--- config.mk ---
export PLATFORM = asap7
export DESIGN_NAME = ecc_73_err_monitor
export DESIGN_NICKNAME = d
export VERILOG_FILES = /design/src/rtl/ecc_73_pkg.sv /design/src/rtl/ecc_73_skid_buf.sv /design/src/rtl/ecc_73_err_monitor.sv
export SDC_FILE = /design/constraint.sdc
export NUM_CORES = 1
export LEC_CHECK = 0
export BUFFER_PORTS_ARGS = -buffer_cell BUFx2_ASAP7_75t_R
export CORE_MARGIN = 2
export CORE_UTILIZATION = 25
export CORNER = WC
export CTS_CLUSTER_SIZE = 40
export DETAILED_ROUTE_END_ITERATION = 12
export GPL_TIMING_DRIVEN = 0
export PLACE_DENSITY = 0.53
export SLEW_MARGIN = 25
export SYNTH_ARGS = -nofsm -noshare
export SYNTH_HDL_FRONTEND = slang
export SYNTH_SLANG_ARGS = --single-unit
--- constraint.sdc ---
# times in ps, capacitances in fF
create_clock -name clk -period 1000 [get_ports clk]
set_input_delay 150 -clock clk [delete_from_list [all_inputs] [get_ports clk]]
set_output_delay 150 -clock clk [all_outputs]
set_load 2 [all_outputs]
--- src/rtl/ecc_73_pkg.sv ---
// Shared definitions for the ECC(73) error monitor.
// Holds the default widths used by the monitor's parameters and the scrub-request
// state enum (used only when the monitor is built with ECC_73_SCRUB_EN).
package ecc_73_pkg;

  localparam int unsigned DefDataWidth = 73;
  localparam int unsigned DefAddrWidth = 10;
  localparam int unsigned DefCntWidth  = 16;

  // Scrub request FSM: StIdle waits for a correctable beat, StReq presents it.
  typedef enum logic {
    StIdle = 1'b0,
    StReq  = 1'b1
  } scrub_st_e;

endpackage

--- src/rtl/ecc_73_skid_buf.sv ---
// Two-entry valid/ready buffer with registered outputs.
// An accepted beat appears on out_* the cycle after acceptance. in_rdy_o is low while
// both entries are occupied and while rst_i is high.
// Ports:
//   clk_i, rst_i                 clock, synchronous active-high reset
//   in_vld_i/in_rdy_o/in_data_i  upstream handshake and payload
//   out_vld_o/out_rdy_i/out_data_o downstream handshake and payload (zero when empty)
module ecc_73_skid_buf #(
  parameter int unsigned Width = 74
) (
  input  logic             clk_i,
  input  logic             rst_i,
  input  logic             in_vld_i,
  output logic             in_rdy_o,
  input  logic [Width-1:0] in_data_i,
  output logic             out_vld_o,
  input  logic             out_rdy_i,
  output logic [Width-1:0] out_data_o
);

  logic [Width-1:0] mem_q [2];
  logic             wr_ptr_q, rd_ptr_q;
  logic [1:0]       cnt_q, cnt_d;
  logic             push, pop;

  // Readiness depends only on registered occupancy, so a full buffer drops in_rdy_o
  // the cycle after the second entry is written.
  assign in_rdy_o   = ~rst_i & (cnt_q != 2'd2);
  assign out_vld_o  = (cnt_q != 2'd0);
  assign out_data_o = out_vld_o ? mem_q[rd_ptr_q] : '0;

  assign push = in_vld_i & in_rdy_o;
  assign pop  = out_vld_o & out_rdy_i;

  always_comb begin
    cnt_d = cnt_q;
    if (push && !pop) begin
      cnt_d = cnt_q + 2'd1;
    end else if (pop && !push) begin
      cnt_d = cnt_q - 2'd1;
    end
  end

  always_ff @(posedge clk_i) begin
    if (rst_i) begin
      mem_q[0] <= '0;
      mem_q[1] <= '0;
      wr_ptr_q <= 1'b0;
      rd_ptr_q <= 1'b0;
      cnt_q    <= 2'd0;
    end else begin
      if (push) begin
        mem_q[wr_ptr_q] <= in_data_i;
        wr_ptr_q        <= ~wr_ptr_q;
      end
      if (pop) begin
        rd_ptr_q <= ~rd_ptr_q;
      end
      cnt_q <= cnt_d;
    end
  end

endmodule

--- src/rtl/ecc_73_err_monitor.sv ---
// ECC(73) error monitor.
// Passes corrected read beats through a 2-entry buffer (1-cycle latency), flags beats that
// carried an uncorrectable error or fault, keeps saturating error counters, latches the
// address of the first uncorrectable/fault beat and raises irq while it is latched.
// Optional (macro ECC_73_SCRUB_EN): a scrub request port that presents the address/data of
// a single-bit-corrected beat for write-back; extra eligible beats while one is pending
// are dropped and flagged via sticky scrub_ovf.
// Ports:
//   clk, rst                            clock, synchronous active-high reset
//   in_vld/in_rdy/in_data/in_addr       input beat handshake, corrected data, read address
//   in_sbit/in_dbit/in_fault            error flags of the input beat
//   out_vld/out_rdy/out_data/out_err    output beat; out_err = dbit | fault of that beat
//   sbit_cnt/dbit_cnt/fault_cnt         saturating error counters
//   first_addr/first_vld, irq           first uncorrectable-error capture and interrupt
//   clr                                 one-cycle clear of counters, first_vld, irq, scrub_ovf
//   scrub_vld/scrub_rdy/scrub_addr/scrub_data/scrub_ovf   scrub request (ECC_73_SCRUB_EN only)
module ecc_73_err_monitor
  import ecc_73_pkg::*;
#(
  parameter int unsigned DATA_WIDTH = DefDataWidth,
  parameter int unsigned ADDR_WIDTH = DefAddrWidth,
  parameter int unsigned CNT_WIDTH  = DefCntWidth
) (
  input  logic                  clk,
  input  logic                  rst,
  input  logic                  in_vld,
  output logic                  in_rdy,
  input  logic [DATA_WIDTH-1:0] in_data,
  input  logic [ADDR_WIDTH-1:0] in_addr,
  input  logic                  in_sbit,
  input  logic                  in_dbit,
  input  logic                  in_fault,
  output logic                  out_vld,
  input  logic                  out_rdy,
  output logic [DATA_WIDTH-1:0] out_data,
  output logic                  out_err,
  output logic [CNT_WIDTH-1:0]  sbit_cnt,
  output logic [CNT_WIDTH-1:0]  dbit_cnt,
  output logic [CNT_WIDTH-1:0]  fault_cnt,
  output logic [ADDR_WIDTH-1:0] first_addr,
  output logic                  first_vld,
  input  logic                  clr,
`ifdef ECC_73_SCRUB_EN
  output logic                  scrub_vld,
  input  logic                  scrub_rdy,
  output logic [ADDR_WIDTH-1:0] scrub_addr,
  output logic [DATA_WIDTH-1:0] scrub_data,
  output logic                  scrub_ovf,
`endif
  output logic                  irq
);

  localparam int unsigned PayWidth = DATA_WIDTH + 1;

  logic acc, err_beat;

  assign acc      = in_vld & in_rdy;
  assign err_beat = acc & (in_dbit | in_fault);

  ecc_73_skid_buf #(
    .Width (PayWidth)
  ) u_skid_buf (
    .clk_i      (clk),
    .rst_i      (rst),
    .in_vld_i   (in_vld),
    .in_rdy_o   (in_rdy),
    .in_data_i  ({in_dbit | in_fault, in_data}),
    .out_vld_o  (out_vld),
    .out_rdy_i  (out_rdy),
    .out_data_o ({out_err, out_data})
  );

  // Counters and first-error capture. clr is applied before the current beat so an
  // error accepted alongside clr is still recorded.
  logic [CNT_WIDTH-1:0]  sbit_cnt_q, sbit_cnt_d, dbit_cnt_q, dbit_cnt_d;
  logic [CNT_WIDTH-1:0]  fault_cnt_q, fault_cnt_d;
  logic [ADDR_WIDTH-1:0] first_addr_q, first_addr_d;
  logic                  first_vld_q, first_vld_d, first_vld_base, irq_q;

  function automatic logic [CNT_WIDTH-1:0] sat_inc(input logic [CNT_WIDTH-1:0] v,
                                                   input logic en);
    return (en && !(&v)) ? v + CNT_WIDTH'(1) : v;
  endfunction

  always_comb begin
    sbit_cnt_d     = sat_inc(clr ? '0 : sbit_cnt_q, acc & in_sbit & ~in_dbit);
    dbit_cnt_d     = sat_inc(clr ? '0 : dbit_cnt_q, acc & in_dbit);
    fault_cnt_d    = sat_inc(clr ? '0 : fault_cnt_q, acc & in_fault);
    first_vld_base = first_vld_q & ~clr;
    first_vld_d    = first_vld_base | err_beat;
    first_addr_d   = (err_beat && !first_vld_base) ? in_addr : first_addr_q;
  end

  always_ff @(posedge clk) begin
    if (rst) begin
      sbit_cnt_q   <= '0;
      dbit_cnt_q   <= '0;
      fault_cnt_q  <= '0;
      first_addr_q <= '0;
      first_vld_q  <= 1'b0;
      irq_q        <= 1'b0;
    end else begin
      sbit_cnt_q   <= sbit_cnt_d;
      dbit_cnt_q   <= dbit_cnt_d;
      fault_cnt_q  <= fault_cnt_d;
      first_addr_q <= first_addr_d;
      first_vld_q  <= first_vld_d;
      irq_q        <= first_vld_d;
    end
  end

  assign sbit_cnt   = sbit_cnt_q;
  assign dbit_cnt   = dbit_cnt_q;
  assign fault_cnt  = fault_cnt_q;
  assign first_addr = first_addr_q;
  assign first_vld  = first_vld_q;
  assign irq        = irq_q;

`ifdef ECC_73_SCRUB_EN
  scrub_st_e             st_q, st_d;
  logic [ADDR_WIDTH-1:0] scrub_addr_q, scrub_addr_d;
  logic [DATA_WIDTH-1:0] scrub_data_q, scrub_data_d;
  logic                  scrub_ovf_q, scrub_ovf_d;
  logic                  scrub_elig;

  // Only purely correctable beats are worth writing back.
  assign scrub_elig = acc & in_sbit & ~in_dbit & ~in_fault;

  always_comb begin
    st_d         = st_q;
    scrub_addr_d = scrub_addr_q;
    scrub_data_d = scrub_data_q;
    scrub_ovf_d  = scrub_ovf_q & ~clr;
    case (st_q)
      StIdle: begin
        if (scrub_elig) begin
          scrub_addr_d = in_addr;
          scrub_data_d = in_data;
          st_d         = StReq;
        end
      end
      StReq: begin
        // A pending request is never replaced; extra candidates are only reported.
        if (scrub_elig) begin
          scrub_ovf_d = 1'b1;
        end
        if (scrub_rdy) begin
          st_d = StIdle;
        end
      end
      default: st_d = StIdle;
    endcase
  end

  always_ff @(posedge clk) begin
    if (rst) begin
      st_q         <= StIdle;
      scrub_addr_q <= '0;
      scrub_data_q <= '0;
      scrub_ovf_q  <= 1'b0;
    end else begin
      st_q         <= st_d;
      scrub_addr_q <= scrub_addr_d;
      scrub_data_q <= scrub_data_d;
      scrub_ovf_q  <= scrub_ovf_d;
    end
  end

  assign scrub_vld  = (st_q == StReq);
  assign scrub_addr = scrub_addr_q;
  assign scrub_data = scrub_data_q;
  assign scrub_ovf  = scrub_ovf_q;
`endif

endmodule

--- asap7_excerpts/config.mk ---
# Some lines of asap7/config.mk
# A value set with ?= is a default, which the design's own settings replace.
export DONT_USE_CELLS          = *x1p*_ASAP7* *xp*_ASAP7*
export DONT_USE_CELLS          += SDF* ICG*
export MIN_ROUTING_LAYER       ?= M2
export MIN_CLK_ROUTING_LAYER   ?= M4
export MAX_ROUTING_LAYER       ?= M7
--- asap7_excerpts/tech.lef ---
# Some lines of asap7/lef/asap7_tech_1x_201209.lef
LAYER M2
  TYPE ROUTING ;
  DIRECTION HORIZONTAL ;
  WIDTH 0.018 ;
  PITCH 0.045 0.036 ;
END M2
LAYER M3
  TYPE ROUTING ;
  DIRECTION VERTICAL ;
  PITCH 0.036 ;
  WIDTH 0.018 ;
END M3
LAYER M4
  TYPE ROUTING ;
  DIRECTION HORIZONTAL ;
  PITCH 0.048 ;
  WIDTH 0.024 ;
END M4
LAYER M5
  TYPE ROUTING ;
  DIRECTION VERTICAL ;
  PITCH 0.048 ;
  WIDTH 0.024 ;
END M5
LAYER M6
  TYPE ROUTING ;
  DIRECTION HORIZONTAL ;
  PITCH 0.064 ;
  WIDTH 0.032 ;
END M6
LAYER M7
  TYPE ROUTING ;
  DIRECTION VERTICAL ;
  PITCH 0.064 ;
  WIDTH 0.032 ;
  TYPE ROUTING ;
  DIRECTION VERTICAL ;
END M7
# Some lines of asap7/lef/asap7sc7p5t_28_R_1x_220121a.lef
SITE asap7sc7p5t
  CLASS CORE ;
  SIZE 0.054 BY 0.270 ;
END asap7sc7p5t
--- asap7_excerpts/setRC.tcl ---
# Some lines of asap7/setRC.tcl
# kohm/um and fF/um, for estimates until the routed wires are extracted.
set_layer_rc -layer M2 -resistance 4.62311E-02 -capacitance 1.84542E-01
set_layer_rc -layer M3 -resistance 3.63251E-02 -capacitance 1.53955E-01
set_layer_rc -layer M4 -resistance 2.03083E-02 -capacitance 1.89434E-01
set_layer_rc -layer M5 -resistance 1.93005E-02 -capacitance 1.71593E-01
set_layer_rc -layer M6 -resistance 1.18619E-02 -capacitance 1.76146E-01
set_layer_rc -layer M7 -resistance 1.25311E-02 -capacitance 1.47030E-01
set_wire_rc -signal -resistance 3.23151E-02 -capacitance 1.73323E-01
set_wire_rc -clock -resistance 5.13971E-02 -capacitance 1.44549E-01
--- asap7_excerpts/cells.lib ---
/* An excerpt, not the whole library; the values are those that the flow read. Cells: for some kinds
   of gate, the type with the most total area after synthesis of the first run. It also covers part
   of the worst setup path after layout of the first run. Some of that path's arcs have their delay
   table, with only the index points near the path's slews and loads. Where several tables fit an
   arc's edges, the slowest sets its delay; tables that set no delay on this path are left out. All
   files have the units and conditions of the first. Everything else is left out. */
/* asap7/lib/NLDM/asap7sc7p5t_INVBUF_RVT_SS_nldm_220122.lib.gz */
library (asap7sc7p5t_INVBUF_RVT_SS_nldm_211120) {
  delay_model : table_lookup;
  capacitive_load_unit (1,ff);
  leakage_power_unit : "1pW";
  time_unit : "1ps";
  voltage_unit : "1V";
  input_threshold_pct_fall : 50;
  input_threshold_pct_rise : 50;
  nom_temperature : 100;
  nom_voltage : 0.63;
  output_threshold_pct_fall : 50;
  output_threshold_pct_rise : 50;
  slew_lower_threshold_pct_fall : 10;
  slew_lower_threshold_pct_rise : 10;
  slew_upper_threshold_pct_fall : 90;
  slew_upper_threshold_pct_rise : 90;
  operating_conditions (PVT_0P63V_100C) {
    process : 1;
    temperature : 100;
    voltage : 0.63;
  }
  lu_table_template (delay_template_7x7_x1) {
    variable_1 : input_net_transition;
    variable_2 : total_output_net_capacitance;
  }
  cell (BUFx2_ASAP7_75t_R) {
    area : 0.0729;
    leakage_power () {
      value : 1885.9;
    }
    pin (Y) {
      direction : output;
      function : "A";
      max_capacitance : 92.16;
      timing () {
        related_pin : "A";
        timing_sense : positive_unate;
        timing_type : combinational;
        cell_rise (delay_template_7x7_x1) {
          index_1 ("10, 20, 40, 80, 160");
          index_2 ("1.44, 2.88, 5.76, 11.52");
          values ( \
            "26.3042, 31.6256, 41.1868, 59.9505", \
            "29.897, 35.1704, 44.8399, 63.53", \
            "36.702, 41.9959, 51.6744, 70.2806", \
            "46.8935, 52.3365, 62.1418, 80.8792", \
            "60.9308, 66.7068, 76.5867, 95.437" \
          );
        }
      }
    }
    pin (A) {
      direction : input;
      capacitance : 0.5065;
      rise_capacitance : 0.5065;
      fall_capacitance : 0.506375;
    }
  }
  cell (INVx1_ASAP7_75t_R) {
    area : 0.04374;
    leakage_power () {
      value : 707.158;
    }
    pin (Y) {
      direction : output;
      function : "!A";
      max_capacitance : 46.08;
    }
    pin (A) {
      direction : input;
      capacitance : 0.578766;
      rise_capacitance : 0.578766;
      fall_capacitance : 0.578112;
    }
  }
}
/* asap7/lib/NLDM/asap7sc7p5t_OA_RVT_SS_nldm_211120.lib.gz */
library (asap7sc7p5t_OA_RVT_SS_nldm_211120) {
  lu_table_template (delay_template_7x7_x1) {
    variable_1 : input_net_transition;
    variable_2 : total_output_net_capacitance;
  }
  cell (OA211x2_ASAP7_75t_R) {
    area : 0.11664;
    pin (Y) {
      direction : output;
      function : "(A1 * B * C) + (A2 * B * C)";
      max_capacitance : 92.16;
      timing () {
        related_pin : "B";
        timing_sense : positive_unate;
        timing_type : combinational;
        when : "(A1 * !A2 * C)";
        cell_rise (delay_template_7x7_x1) {
          index_1 ("20, 40, 80, 160");
          index_2 ("1.44, 2.88");
          values ( \
            "42.9015, 49.4173", \
            "48.0849, 54.5806", \
            "56.939, 63.5229", \
            "69.511, 76.3504" \
          );
        }
      }
    }
    pin (A1) {
      direction : input;
      capacitance : 0.452518;
      rise_capacitance : 0.450054;
      fall_capacitance : 0.452518;
    }
    pin (A2) {
      direction : input;
      capacitance : 0.481403;
      rise_capacitance : 0.481403;
      fall_capacitance : 0.480953;
    }
    pin (B) {
      direction : input;
      capacitance : 0.364942;
      rise_capacitance : 0.364942;
      fall_capacitance : 0.359935;
    }
    pin (C) {
      direction : input;
      capacitance : 0.375156;
      rise_capacitance : 0.375156;
      fall_capacitance : 0.368269;
    }
  }
  cell (OA21x2_ASAP7_75t_R) {
    area : 0.10206;
    leakage_power () {
      value : 2495.68;
    }
    pin (Y) {
      direction : output;
      function : "(A1 * B) + (A2 * B)";
      max_capacitance : 92.16;
    }
    pin (A1) {
      direction : input;
      capacitance : 0.513005;
      rise_capacitance : 0.508331;
      fall_capacitance : 0.513005;
    }
    pin (A2) {
      direction : input;
      capacitance : 0.542924;
      rise_capacitance : 0.542924;
      fall_capacitance : 0.542145;
    }
    pin (B) {
      direction : input;
      capacitance : 0.531608;
      rise_capacitance : 0.531608;
      fall_capacitance : 0.525547;
    }
  }
}
/* asap7/lib/NLDM/asap7sc7p5t_SEQ_RVT_SS_nldm_220123.lib */
library (asap7sc7p5t_SEQ_RVT_SS_nldm_220123) {
  lu_table_template (delay_template_7x7) {
    variable_1 : input_net_transition;
    variable_2 : total_output_net_capacitance;
  }
  cell (DFFHQNx1_ASAP7_75t_R) {
    area : 0.2916;
    leakage_power () {
      value : 3148.24;
    }
    pin (QN) {
      direction : output;
      function : "IQN";
      max_capacitance : 46.08;
      timing () {
        related_pin : "CLK";
        timing_sense : non_unate;
        timing_type : rising_edge;
        cell_fall (delay_template_7x7) {
          index_1 ("20, 40");
          index_2 ("1.44, 2.88, 5.76");
          values ( \
            "82.6789, 95.7604, 114.813", \
            "89.5065, 102.591, 121.647" \
          );
        }
      }
    }
    pin (CLK) {
      direction : input;
      capacitance : 0.446638;
      rise_capacitance : 0.446567;
      fall_capacitance : 0.446638;
    }
    pin (D) {
      direction : input;
      capacitance : 0.524726;
      rise_capacitance : 0.524726;
      fall_capacitance : 0.518657;
    }
    ff (IQN,IQNN) {
      clocked_on : "CLK";
      next_state : "!D";
    }
  }
}
/* asap7/lib/NLDM/asap7sc7p5t_SIMPLE_RVT_SS_nldm_211120.lib.gz */
library (asap7sc7p5t_SIMPLE_RVT_SS_nldm_211120) {
  lu_table_template (delay_template_7x7_x1) {
    variable_1 : input_net_transition;
    variable_2 : total_output_net_capacitance;
  }
  cell (NAND2x1_ASAP7_75t_R) {
    area : 0.08748;
    leakage_power () {
      value : 1019.9;
    }
    pin (Y) {
      direction : output;
      function : "(!A) + (!B)";
      max_capacitance : 46.08;
      timing () {
        related_pin : "A";
        timing_sense : negative_unate;
        timing_type : combinational;
        cell_rise (delay_template_7x7_x1) {
          index_1 ("20, 40, 80, 160");
          index_2 ("5.76, 11.52");
          values ( \
            "53.1347, 90.0094", \
            "60.3528, 97.3364", \
            "75.6876, 112.783", \
            "102.907, 143.096" \
          );
        }
      }
    }
    pin (A) {
      direction : input;
      capacitance : 0.924899;
      rise_capacitance : 0.924899;
      fall_capacitance : 0.89242;
    }
    pin (B) {
      direction : input;
      capacitance : 0.924444;
      rise_capacitance : 0.924352;
      fall_capacitance : 0.924444;
    }
  }
}
==> Cells and area after synthesis of the first run, for the excerpt's cell types <==
{ "synth_cells_by_type": {"columns": ["cell", "n", "total_area_um2"], "rows": [
  ["DFFHQNx1", 212, 61.819],
  ["OA21x2", 179, 18.269],
  ["BUFx2", 184, 13.414],
  ["OA211x2", 108, 12.597],
  ["NAND2x1", 92, 8.048],
  ["INVx1", 148, 6.474],
  ["types not in the excerpt (23)", 352, 39.074],
  ["total", 1275, 159.695]
]} }

==> Worst setup path after layout of the first run, arc by arc <==
With extracted wires. A load is pins plus wire; the timer also models wire resistance, so a delay can differ from the table's value at that load.
{ "layout_launch": {"kind": "register -> output", "launch_clk_at_ps": 116.9} }
{ "layout_path_arcs": {"columns": ["cell", "pins", "edge_in_out", "wire_delay_in_ps", "in_slew_ps", "fanout", "output_load_fF", "arc_delay_ps"], "rows": [
  ["DFFHQNx1", "CLK->QN", "rise->fall", 0.0, 21.9, 6, 4.50, 106.9],
  ["NAND2x1", "A->Y", "fall->rise", 0.5, 73.2, 5, 6.00, 73.5],
  ["BUFx2", "A->Y", "rise->rise", 1.2, 106.0, 10, 6.90, 69.7],
  ["BUFx2", "A->Y", "rise->rise", 2.4, 59.0, 10, 7.58, 62.1],
  ["OA211x2", "B->Y", "rise->rise", 1.2, 62.0, 1, 1.18, 51.7],
  ["BUFx2", "A->Y", "rise->rise", 0.2, 21.1, 1, 0.65, 27.4],
  ["BUFx2", "A->Y", "rise->rise", 0.1, 11.3, 1, 2.18, 29.4]
]} }
{ "layout_path_end": {"arrival_time_ps": 543.3, "required_time_ps": 850.0, "setup_slack_ps": 306.7} }

==> results.json, run 1 <==
{
  "status": "finished clean",
  "reg2reg_from": "u_skid_buf.cnt_q[0]",
  "dr_total_vias": 12000,
  "netlist_instances": 1275,
  "port_buffers": 224,
  "clk_latency_ps": 119,
  "detail_route.iter0.violations": 176,
  "cts_root_buffer": "BUFx8",
  "min_path_cells": 2,
  "cts_made_buffers": 15,
  "fin_skew_ps": 11.5,
  "synthesis.nets": 1366,
  "drive_above_1_share_pct": 49.6,
  "slew_violations": 0,
  "cts.sinks": 212,
  "n_antenna_cell": 0,
  "worstPathMaxFanout": 10,
  "place.detailed.hpwl_um": 3470,
  "hold_viol_final": 0,
  "yosysSeqAreaShare_pct": 38.7,
  "min_from": "in_data[69]",
  "wl_um": 4610,
  "grt_max_degree": 23,
  "track_usage_pct": 6.22,
  "die_h_um": 29.3,
  "synth-seq-cells": 212,
  "clockBufferDepth": 3,
  "grt_overflow": 0,
  "dominantRegCellSynth": "DFFHQNx1",
  "required_ps": 850,
  "reg2reg_slack_ps": 464,
  "dieWidth_um": 29.3,
  "powerDensity_nw_per_um2": 2590,
  "io_pins": 227,
  "grt_pass1_wl_um": 6710,
  "intPower_w": 0.000357,
  "period_share_pct": 69.3,
  "ctsResizeCount": 0,
  "antenna_left": 0,
  "final_nets": 1607,
  "netlist_area_um2": 160,
  "leakagePower_nw": 2650,
  "pwr-share-seq_pct": 46.7,
  "rows": 93,
  "fin_ws_ps": 307,
  "core_area_um2": 633,
  "p_sw_w": 0.000129,
  "crit_path_end_kind": "output port",
  "critPathLaunchType": "flop",
  "setup_viol": 0,
  "cts_setup_buffers": 0,
  "worst_pin_slew_ps": 125,
  "worstHoldPathType": "in2reg",
  "initial_core_util_pct": 25.2,
  "arrival_ps": 543,
  "min_period_ps": 693,
  "area_growth_pct": 18.2,
  "syn_area_per_cell_um2": 0.125,
  "dieArea_um2": 857,
  "netSwitchingFraction_pct": 26.3,
  "setup-tns-final_ps": 0,
  "p_clk_share_pct": 34.0,
  "reg2reg_depth": 8,
  "ys_warn_count": 1,
  "place_ws_ps": 370,
  "setup.worst_path.end": "out_data[53]",
  "via_per_inst": 6.86,
  "hold_buffers": 0,
  "combPwrFrac_pct": 19.2,
  "cp-startpoint": "u_skid_buf.cnt_q[0]",
  "routedWlPerCell_um": 2.62,
  "rsz0062_at_grt": "false",
  "synth_cell_types": 29,
  "clk_pin_slew_ps": 24,
  "critical_path_class": "reg2out",
  "slew_headroom_pct": 61.0,
  "r2r-end": "u_skid_buf.mem_q[0][14]",
  "peakVddDrop_v": 0.000943,
  "ys_async_sr_fraction_pct": 0,
  "drc_errors": 0,
  "cap_violations": 0,
  "routabilityCongestion": 0.548,
  "cts_htree_levels": 1,
  "cts_tree": "built",
  "fmax_mhz": 1440,
  "dr.pass1.iters": 4,
  "grt_pass1_vias": 11100
}
==> power by group through the flow <==
stage          sequential [W]  clock (W)  combinational (W)
6_report             0.000229   0.000166          0.0000941
5_1_grt              0.000229   0.000176          0.0000998
4_1_cts              0.000229   0.000170          0.0000957
3_5_place_dp         0.000235          0          0.0000954
3_3_place_gp         0.000235          0          0.0000952
2_1_floorplan        0.000234          0          0.0000703
==> metrics by stage <==
stage / util (%) / std cells / hold slack (ps) / cell area [um2] / total power, W
2_1_floorplan: - / 1275 / 97.9 / 160 / 0.000304
3_3_place_gp: 28.9 / 1732 / 99.3 / 183 / 0.000330
3_5_place_dp: 28.9 / 1732 / 99.6 / 183 / 0.000330
4_1_cts: 29.8 / 1756 / 64.3 / 189 / 0.000494
5_1_grt: 29.8 / 1756 / 61.3 / 189 / 0.000505
6_report: 29.8 / 1756 / 68.7 / 189 / 0.000489
==> worst min path at each step <==
stage,end,slack (ps)
after global routing,u_skid_buf.mem_q[1][67],61
after detailed placement,u_skid_buf.mem_q[1][60],100
after CTS,u_skid_buf.mem_q[1][57],64
after floorplan,u_skid_buf.mem_q[1][0],98
final,u_skid_buf.mem_q[1][69],69
after global placement,u_skid_buf.mem_q[1][72],99
==> cell usage after synthesis (2+ instances only) <==
cell type / instances / share of area (%)
NOR2x1: 28 / 1.5
BUFx3: 3 / 0.16
OA211x2: 108 / 7.9
AOI211x1: 9 / 0.99
AND3x1: 18 / 0.99
OA21x2: 179 / 11
NAND2x1: 92 / 5.0
AO31x2: 2 / 0.29
OAI21x1: 154 / 11
AND4x1: 8 / 0.51
XNOR2x2: 2 / 0.20
NOR3x1: 7 / 0.70
OR3x1: 35 / 1.9
AO21x1: 15 / 0.82
AOI21x1: 10 / 0.73
BUFx2: 184 / 8.4
OR5x1: 9 / 0.66
AO211x2: 3 / 0.44
DFFHQNx1: 212 / 39
OR4x1: 14 / 0.89
INVx1: 148 / 4.1
BUFx6f: 2 / 0.18
AND5x1: 7 / 0.51
AND2x2: 10 / 0.55
OR2x2: 11 / 0.60
OA31x2: 2 / 0.27
==> cell usage in the layout, fill, tap and decap left out, types with 12 or more instances in the layout <==
| cell | instances |
|---|---|
| OR4x1 | 14 |
| NAND2x1 | 92 |
| INVx1 | 148 |
| AO21x1 | 15 |
| OA211x2 | 108 |
| AND3x1 | 18 |
| OAI21x1 | 154 |
| BUFx2 | 408 |
| BUFx16f | 12 |
| DFFHQNx1 | 212 |
| NOR2x1 | 28 |
| OR3x1 | 35 |
| OA21x2 | 179 |
==> flip-flops by register name (all words and copies together), names as in the netlist, named ones only <==
signal / flops
fault_cnt: 16
u_skid_buf.mem_q: 148
u_skid_buf.cnt_q: 2
u_skid_buf.rd_ptr_q: 1
dbit_cnt: 16
u_skid_buf.wr_ptr_q: 1
sbit_cnt: 16
first_addr: 10
irq: 1
==> worst max-delay path, stage by stage (launching register included) <==
cell	delay, ps
DFFHQNx1	107
NAND2x1	73
BUFx2	70
BUFx2	62
OA211x2	52
BUFx2	27
BUFx2	29
==> kinds of logic (layout without fill, tap and decap cells) <==
| group | after synthesis | count (layout) | synth area share, % |
|---|---|---|---|
| AO/OA/AOI/OAI | 485 | 485 | 34.4 |
| buffers and inverters | 337 | 585 | 12.8 |
| flip-flops | 212 | 212 | 38.7 |
| XOR/XNOR | 2 | 2 | 0.201 |
| AND/OR/NAND/NOR | 239 | 239 | 13.9 |
==> metal layers <==
layer  routed length (um)  track usage (%)
M7                      0                0
M6                      1                0
M5                    223             1.87
M4                    458             2.43
M3                   2080             12.0
M2                   1840             14.0
==> area by class of cell <==
class	instances	area [um2]
clock buffers	20	5.54
fillers	3025	445
well taps	233	6.79
plain buffers	189	14.0
inverters	148	6.47
clock inverters	4	0.321
repair buffers	224	16.3
flip-flops and latches	212	61.8
multi-input cells	726	77.4
Note: power is estimated with default switching activity, not from simulation.
==> run 2, diff against run 1 <==
==> constraint.sdc (replaced) <==
# times in ps, capacitances in fF
create_clock -name clk -period 660 [get_ports clk]
set_input_delay 99 -clock clk [delete_from_list [all_inputs] [get_ports clk]]
set_output_delay 99 -clock clk [all_outputs]
set_load 2 [all_outputs]
==> run 2 against run 1 <==
Effect of this change: worst hold slack worse by 51 ps; sequential cell count did not move; sequential power is 51% higher; die area is the same; critical path depth unchanged; critical endpoint unchanged; highest routed layer unchanged.
==> results.json, run 2 (synthesized netlist as in run 1, its figures left out) <==
{
  "die_h_um": 29.3,
  "slew_violations": 0,
  "place_ws_ps": 80.7,
  "io_pins": 227,
  "period_share_pct": 94.4,
  "worstPathMaxFanout": 10,
  "worstHoldPathType": "in2reg",
  "crit_path_end_kind": "output port",
  "rows": 93,
  "area_growth_pct": 18.2,
  "via_per_inst": 6.87,
  "core_area_um2": 633,
  "routedWlPerCell_um": 2.62,
  "setup-tns-final_ps": 0,
  "peakVddDrop_v": 0.00143,
  "drc_errors": 0,
  "intPower_w": 0.000542,
  "n_antenna_cell": 0,
  "slowest_delay_ps": 113,
  "pwr-share-seq_pct": 46.8,
  "wl_um": 4610,
  "final_cell_mix": "BUFx2 (408), DFFHQNx1 (212), OA21x2 (179)",
  "clockBufferDepth": 3,
  "status": "finished clean",
  "dieArea_um2": 857,
  "routabilityCongestion": 0.548,
  "largest_register_ffs": 148,
  "cp_slowest_cell": "DFFHQNx1",
  "cts_htree_levels": 1,
  "dr.pass1.iters": 4,
  "final_nets": 1607,
  "layout_commonest_cell": "BUFx2",
  "port_buffers": 224,
  "track_usage_pct": 6.22,
  "p_sw_w": 0.000195,
  "slew_headroom_pct": 61.0,
  "detail_route.iter0.violations": 176,
  "grt_max_degree": 23,
  "min_path_cells": 2,
  "netSwitchingFraction_pct": 26.4,
  "setup_viol": 0,
  "combPwrFrac_pct": 19.2,
  "dieWidth_um": 29.3,
  "power_w": 0.000739,
  "initial_core_util_pct": 25.2,
  "arrival_ps": 524,
  "drive_above_1_share_pct": 49.6,
  "cap_violations": 0,
  "fin_ws_ps": 36.7,
  "antenna_left": 0,
  "hold_buffers": 0,
  "critPathLaunchType": "flop",
  "cp.depth": 6,
  "clk_latency_ps": 119,
  "top_register": "u_skid_buf.mem_q",
  "clk_pin_slew_ps": 24,
  "rsz0062_at_grt": "false",
  "powerDensity_nw_per_um2": 3920,
  "grt_pass1_wl_um": 6710,
  "grt_pass1_vias": 11100,
  "grt_overflow": 0,
  "path_cells": "NAND2x2, BUFx2, BUFx2, OA211x2, BUFx2, BUFx2",
  "leakagePower_nw": 2650,
  "path_buf_inv": 4,
  "critical_path_class": "reg2out",
  "postLayoutCoreUtil_pct": 29.8,
  "cts_made_buffers": 15,
  "dr_total_vias": 12100,
  "min_period_ps": 623,
  "cts_tree": "built",
  "required_ps": 561,
  "fmax_mhz": 1600,
  "p_clk_share_pct": 34.1,
  "cts_root_buffer": "BUFx8",
  "fin_skew_ps": 11.4,
  "cp_common_cell": "BUFx2",
  "reg2reg_depth": 8,
  "critPathTopFamily": "buffers and inverters",
  "cts_setup_buffers": 0,
  "worst_pin_slew_ps": 125,
  "place.detailed.hpwl_um": 3470,
  "hold_viol_final": 0,
  "cts.sinks": 212
}
run 2: changes by cell type in the layout (fill, tap and decap cells not counted):
cell	delta
NAND2x1	-1
NAND2x2	+1
run 2: power by group through the flow:
stage / clock (W) / combinational, W / sequential (W)
5_1_grt: 0.000267 / 0.000150 / 0.000347
3_3_place_gp: 0 / 0.000143 / 0.000355
3_5_place_dp: 0 / 0.000144 / 0.000356
6_report: 0.000252 / 0.000142 / 0.000346
2_1_floorplan: 0 / 0.000106 / 0.000354
4_1_cts: 0.000258 / 0.000144 / 0.000346
run 2: timing repair:
action,CTS,global route
endpoints found under the setup margin,0,27
resized for setup,0,1
endpoints found under the hold margin,0,0
run 2: worst paths after layout:
check / start / endpoint / slack, ps
min: in_data[69] / u_skid_buf.mem_q[1][69] / 18
max: u_skid_buf.cnt_q[0] / out_data[53] / 37
max reg2reg: u_skid_buf.cnt_q[0] / u_skid_buf.mem_q[0][14] / 115
min reg2reg: u_skid_buf.mem_q[1][55] / u_skid_buf.mem_q[1][55] / 99
run 2: layout make-up:
| type | count | area (um2) |
|---|---|---|
| fillers | 3026 | 444 |
| multi-input cells | 726 | 77.5 |
| flip-flops and latches | 212 | 61.8 |
| repair buffers | 224 | 16.3 |
| plain buffers | 189 | 14.0 |
| well taps | 233 | 6.79 |
| inverters | 148 | 6.47 |
| clock buffers | 20 | 5.54 |
| clock inverters | 4 | 0.321 |
run 2: metal layers:
metal | up-vias | part of all wire, % | track usage, % | wire, um
M1 | 4740 | - | - | -
M2 | 6562 | 40 | 14.0 | 1840
M3 | 604 | 45 | 12.0 | 2080
M4 | 145 | 10 | 2.43 | 459
M5 | 4 | 4.8 | 1.87 | 223
M6 | 0 | 0.022 | 0 | 1
M7 | - | 0 | 0 | 0
run 2: worst reg2reg max path, stage by stage, from the launching register on:
cell and delay (ps):
DFFHQNx1 114, INVx1 36, OA211x2 62, BUFx2 55, NAND2x1 39, BUFx2 70
BUFx2 93, OAI21x1 35, OA21x2 33
run 2: through the flow:
| stage | area, um2 | hold WS (ps) | instances |
|---|---|---|---|
| after floorplan | 160 | 97.9 | 1275 |
| after global placement | 183 | 99.3 | 1732 |
| after detailed placement | 183 | 99.6 | 1732 |
| after CTS | 189 | 13.3 | 1756 |
| after global routing | 189 | 10.3 | 1756 |
| final | 189 | 17.7 | 1756 |
==> run 3, diff against run 2 <==
--- a/config.mk
+++ b/config.mk
@@ -12,7 +12,7 @@
 export CTS_CLUSTER_SIZE = 40
 export DETAILED_ROUTE_END_ITERATION = 12
 export GPL_TIMING_DRIVEN = 0
-export PLACE_DENSITY = 0.53
+export PLACE_DENSITY = 0.54
 export SLEW_MARGIN = 25
 export SYNTH_ARGS = -nofsm -noshare
 export SYNTH_HDL_FRONTEND = slang
==> constraint.sdc (replaced) <==
# times in ps, capacitances in fF
create_clock -name clk -period 540 [get_ports clk]
set_input_delay 81 -clock clk [delete_from_list [all_inputs] [get_ports clk]]
set_output_delay 81 -clock clk [all_outputs]
set_load 2 [all_outputs]
==> run 3 against run 2 <==
Effect of this change: sequential cell count stayed put; clock power is 30% higher; sequential power is 22% higher; clock skew is 0.60 ps higher; cell count is 4.8% higher; die area stayed put; non-clock buffer count is 80 higher; register-to-register slack worse by 95 ps; design area is 6.1% higher; setup slack worse by 19 ps; power is 28% higher; critical endpoint is now out_data[40].
==> results.json, run 3 (synthesized netlist as in run 1, its figures left out) <==
{
  "routabilityCongestion": 0.555,
  "area_growth_pct": 25.4,
  "cts_tree": "built",
  "hold_viol_final": 0,
  "cts_htree_levels": 1,
  "largest_register_ffs": 148,
  "crit_path_end_kind": "output port",
  "powerDensity_nw_per_um2": 4720,
  "worstHoldPathType": "in2reg",
  "fin_cells": 1840,
  "io_pins": 227,
  "initial_core_util_pct": 25.2,
  "reg2reg_from": "sbit_cnt[0]",
  "reg2reg_slack_ps": 20,
  "wl_um": 4670,
  "cap_violations": 0,
  "final_nets": 1688,
  "slowest_delay_ps": 79,
  "arrival_ps": 442,
  "critPathTopFamily": "buffers and inverters",
  "grt_pass1_wl_um": 6820,
  "min_from": "out_rdy",
  "status": "finished clean",
  "track_usage_pct": 6.27,
  "via_per_inst": 6.75,
  "power_w": 0.000945,
  "r2r-end": "sbit_cnt[5]",
  "rows": 93,
  "port_buffers": 224,
  "slew_headroom_pct": 64.4,
  "critPathLaunchType": "flop",
  "clk_latency_ps": 123,
  "setup_viol": 0,
  "fin_skew_ps": 12.0,
  "min_period_ps": 523,
  "cts_made_buffers": 16,
  "slew_violations": 0,
  "worst_pin_slew_ps": 114,
  "fmax_mhz": 1910,
  "die_h_um": 29.3,
  "period_share_pct": 96.8,
  "n_antenna_cell": 0,
  "drc_errors": 0,
  "cts.sinks": 212,
  "final_cell_mix": "BUFx2 (391), DFFHQNx1 (212), OA21x2 (179)",
  "hold_path_end": "u_skid_buf.rd_ptr_q",
  "drive_above_1_share_pct": 52.3,
  "detail_route.iter0.violations": 149,
  "path_cells": "BUFx6f, BUFx6f, BUFx12f, NAND2x1, OA211x2, BUFx2, BUFx2",
  "dieArea_um2": 857,
  "grt_pass1_vias": 11600,
  "min_path_cells": 3,
  "leakagePower_nw": 2910,
  "clk_pin_slew_ps": 21,
  "dieWidth_um": 29.3,
  "cts_root_buffer": "BUFx8",
  "clockBufferDepth": 3,
  "place.detailed.hpwl_um": 3490,
  "grt_overflow": 0,
  "top_register": "u_skid_buf.mem_q",
  "layout_commonest_cell": "BUFx2",
  "worstPathMaxFanout": 6,
  "postLayoutCoreUtil_pct": 31.6,
  "rsz0062_at_grt": "true",
  "antenna_left": 0,
  "dr_total_vias": 12400,
  "core_area_um2": 633,
  "post-place-cells": 1732,
  "required_ps": 459,
  "cp_slowest_cell": "DFFHQNx1",
  "grt_max_degree": 20,
  "reg2reg_depth": 8,
  "critical_path_class": "reg2out",
  "routedWlPerCell_um": 2.54,
  "path_buf_inv": 5,
  "dr.pass1.iters": 3,
  "setup-tns-final_ps": 0,
  "peakVddDrop_v": 0.00165
}
## run 3: final cells by class
| class | instances | area (um2) |
|---|---|---|
| sequential | 212 | 61.8 |
| inverter | 148 | 6.47 |
| buffer | 181 | 16.3 |
| fill | 2986 | 433 |
| tap | 233 | 6.79 |
| clock inverter | 3 | 0.496 |
| multi-input combinational | 726 | 77.5 |
| timing repair buffer | 312 | 24.7 |
| clock buffer | 25 | 6.17 |
## run 3: report_power, final
group	leakage, nW	internal [W]	switching [W]
clock network	135	0.000187	0.000140
logic	2200	0.000106	0.0000871
registers	575	0.000402	0.0000198
total	2910	0.000695	0.000247
## run 3: worst max path at each step
stage | from | endpoint | cells after the start
global placement | rst | u_skid_buf.mem_q[0][15] | 9
detailed placement | rst | u_skid_buf.mem_q[0][9] | 9
finish | flop | out_data[40] | 7
floorplan | sbit_cnt[0] | sbit_cnt[5] | 8
global route | flop | out_data[12] | 6
CTS | flop | out_data[26] | 7
## run 3: what timing repair did
| item | in CTS | in global routing |
|---|---|---|
| endpoints found under the hold margin | 146 | 0 |
| endpoints found under the setup margin | 88 | 149 |
| setup buffers | 4 | 3 |
| hold buffers | 73 | 0 |
| pin swaps | 1 | 3 |
| cloned | 1 | 7 |
| resized for setup | 60 | 107 |
## run 3: per-stage QoR
step	worst slack (ps)	hold slack [ps]	cell area (um2)
floorplan	65.7	97.9	160
global placement	-17.9	99.4	183
detailed placement	-18.2	99.8	183
CTS	-1.36	15.1	197
global route	-6.57	13.7	200
finish	17.5	23.6	200
## run 3: routing by layer
| layer | global-route usage [%] | wire length [um] | part of all wire, % | vias up |
|---|---|---|---|---|
| M7 | 0 | 0 | 0 | - |
| M6 | 0 | 0 | 0 | 0 |
| M5 | 1.93 | 218 | 4.7 | 2 |
| M4 | 2.56 | 479 | 10 | 165 |
| M3 | 12.2 | 2130 | 46 | 650 |
| M2 | 13.9 | 1840 | 39 | 6707 |
| M1 | - | - | - | 4905 |
## run 3: worst register-to-register path: cells and delay by family, from the launching register on
family          cells  stage delay (ps)
simple gates        3              163
flops               1              106
compound gates      2               86
buf+inv             3              144
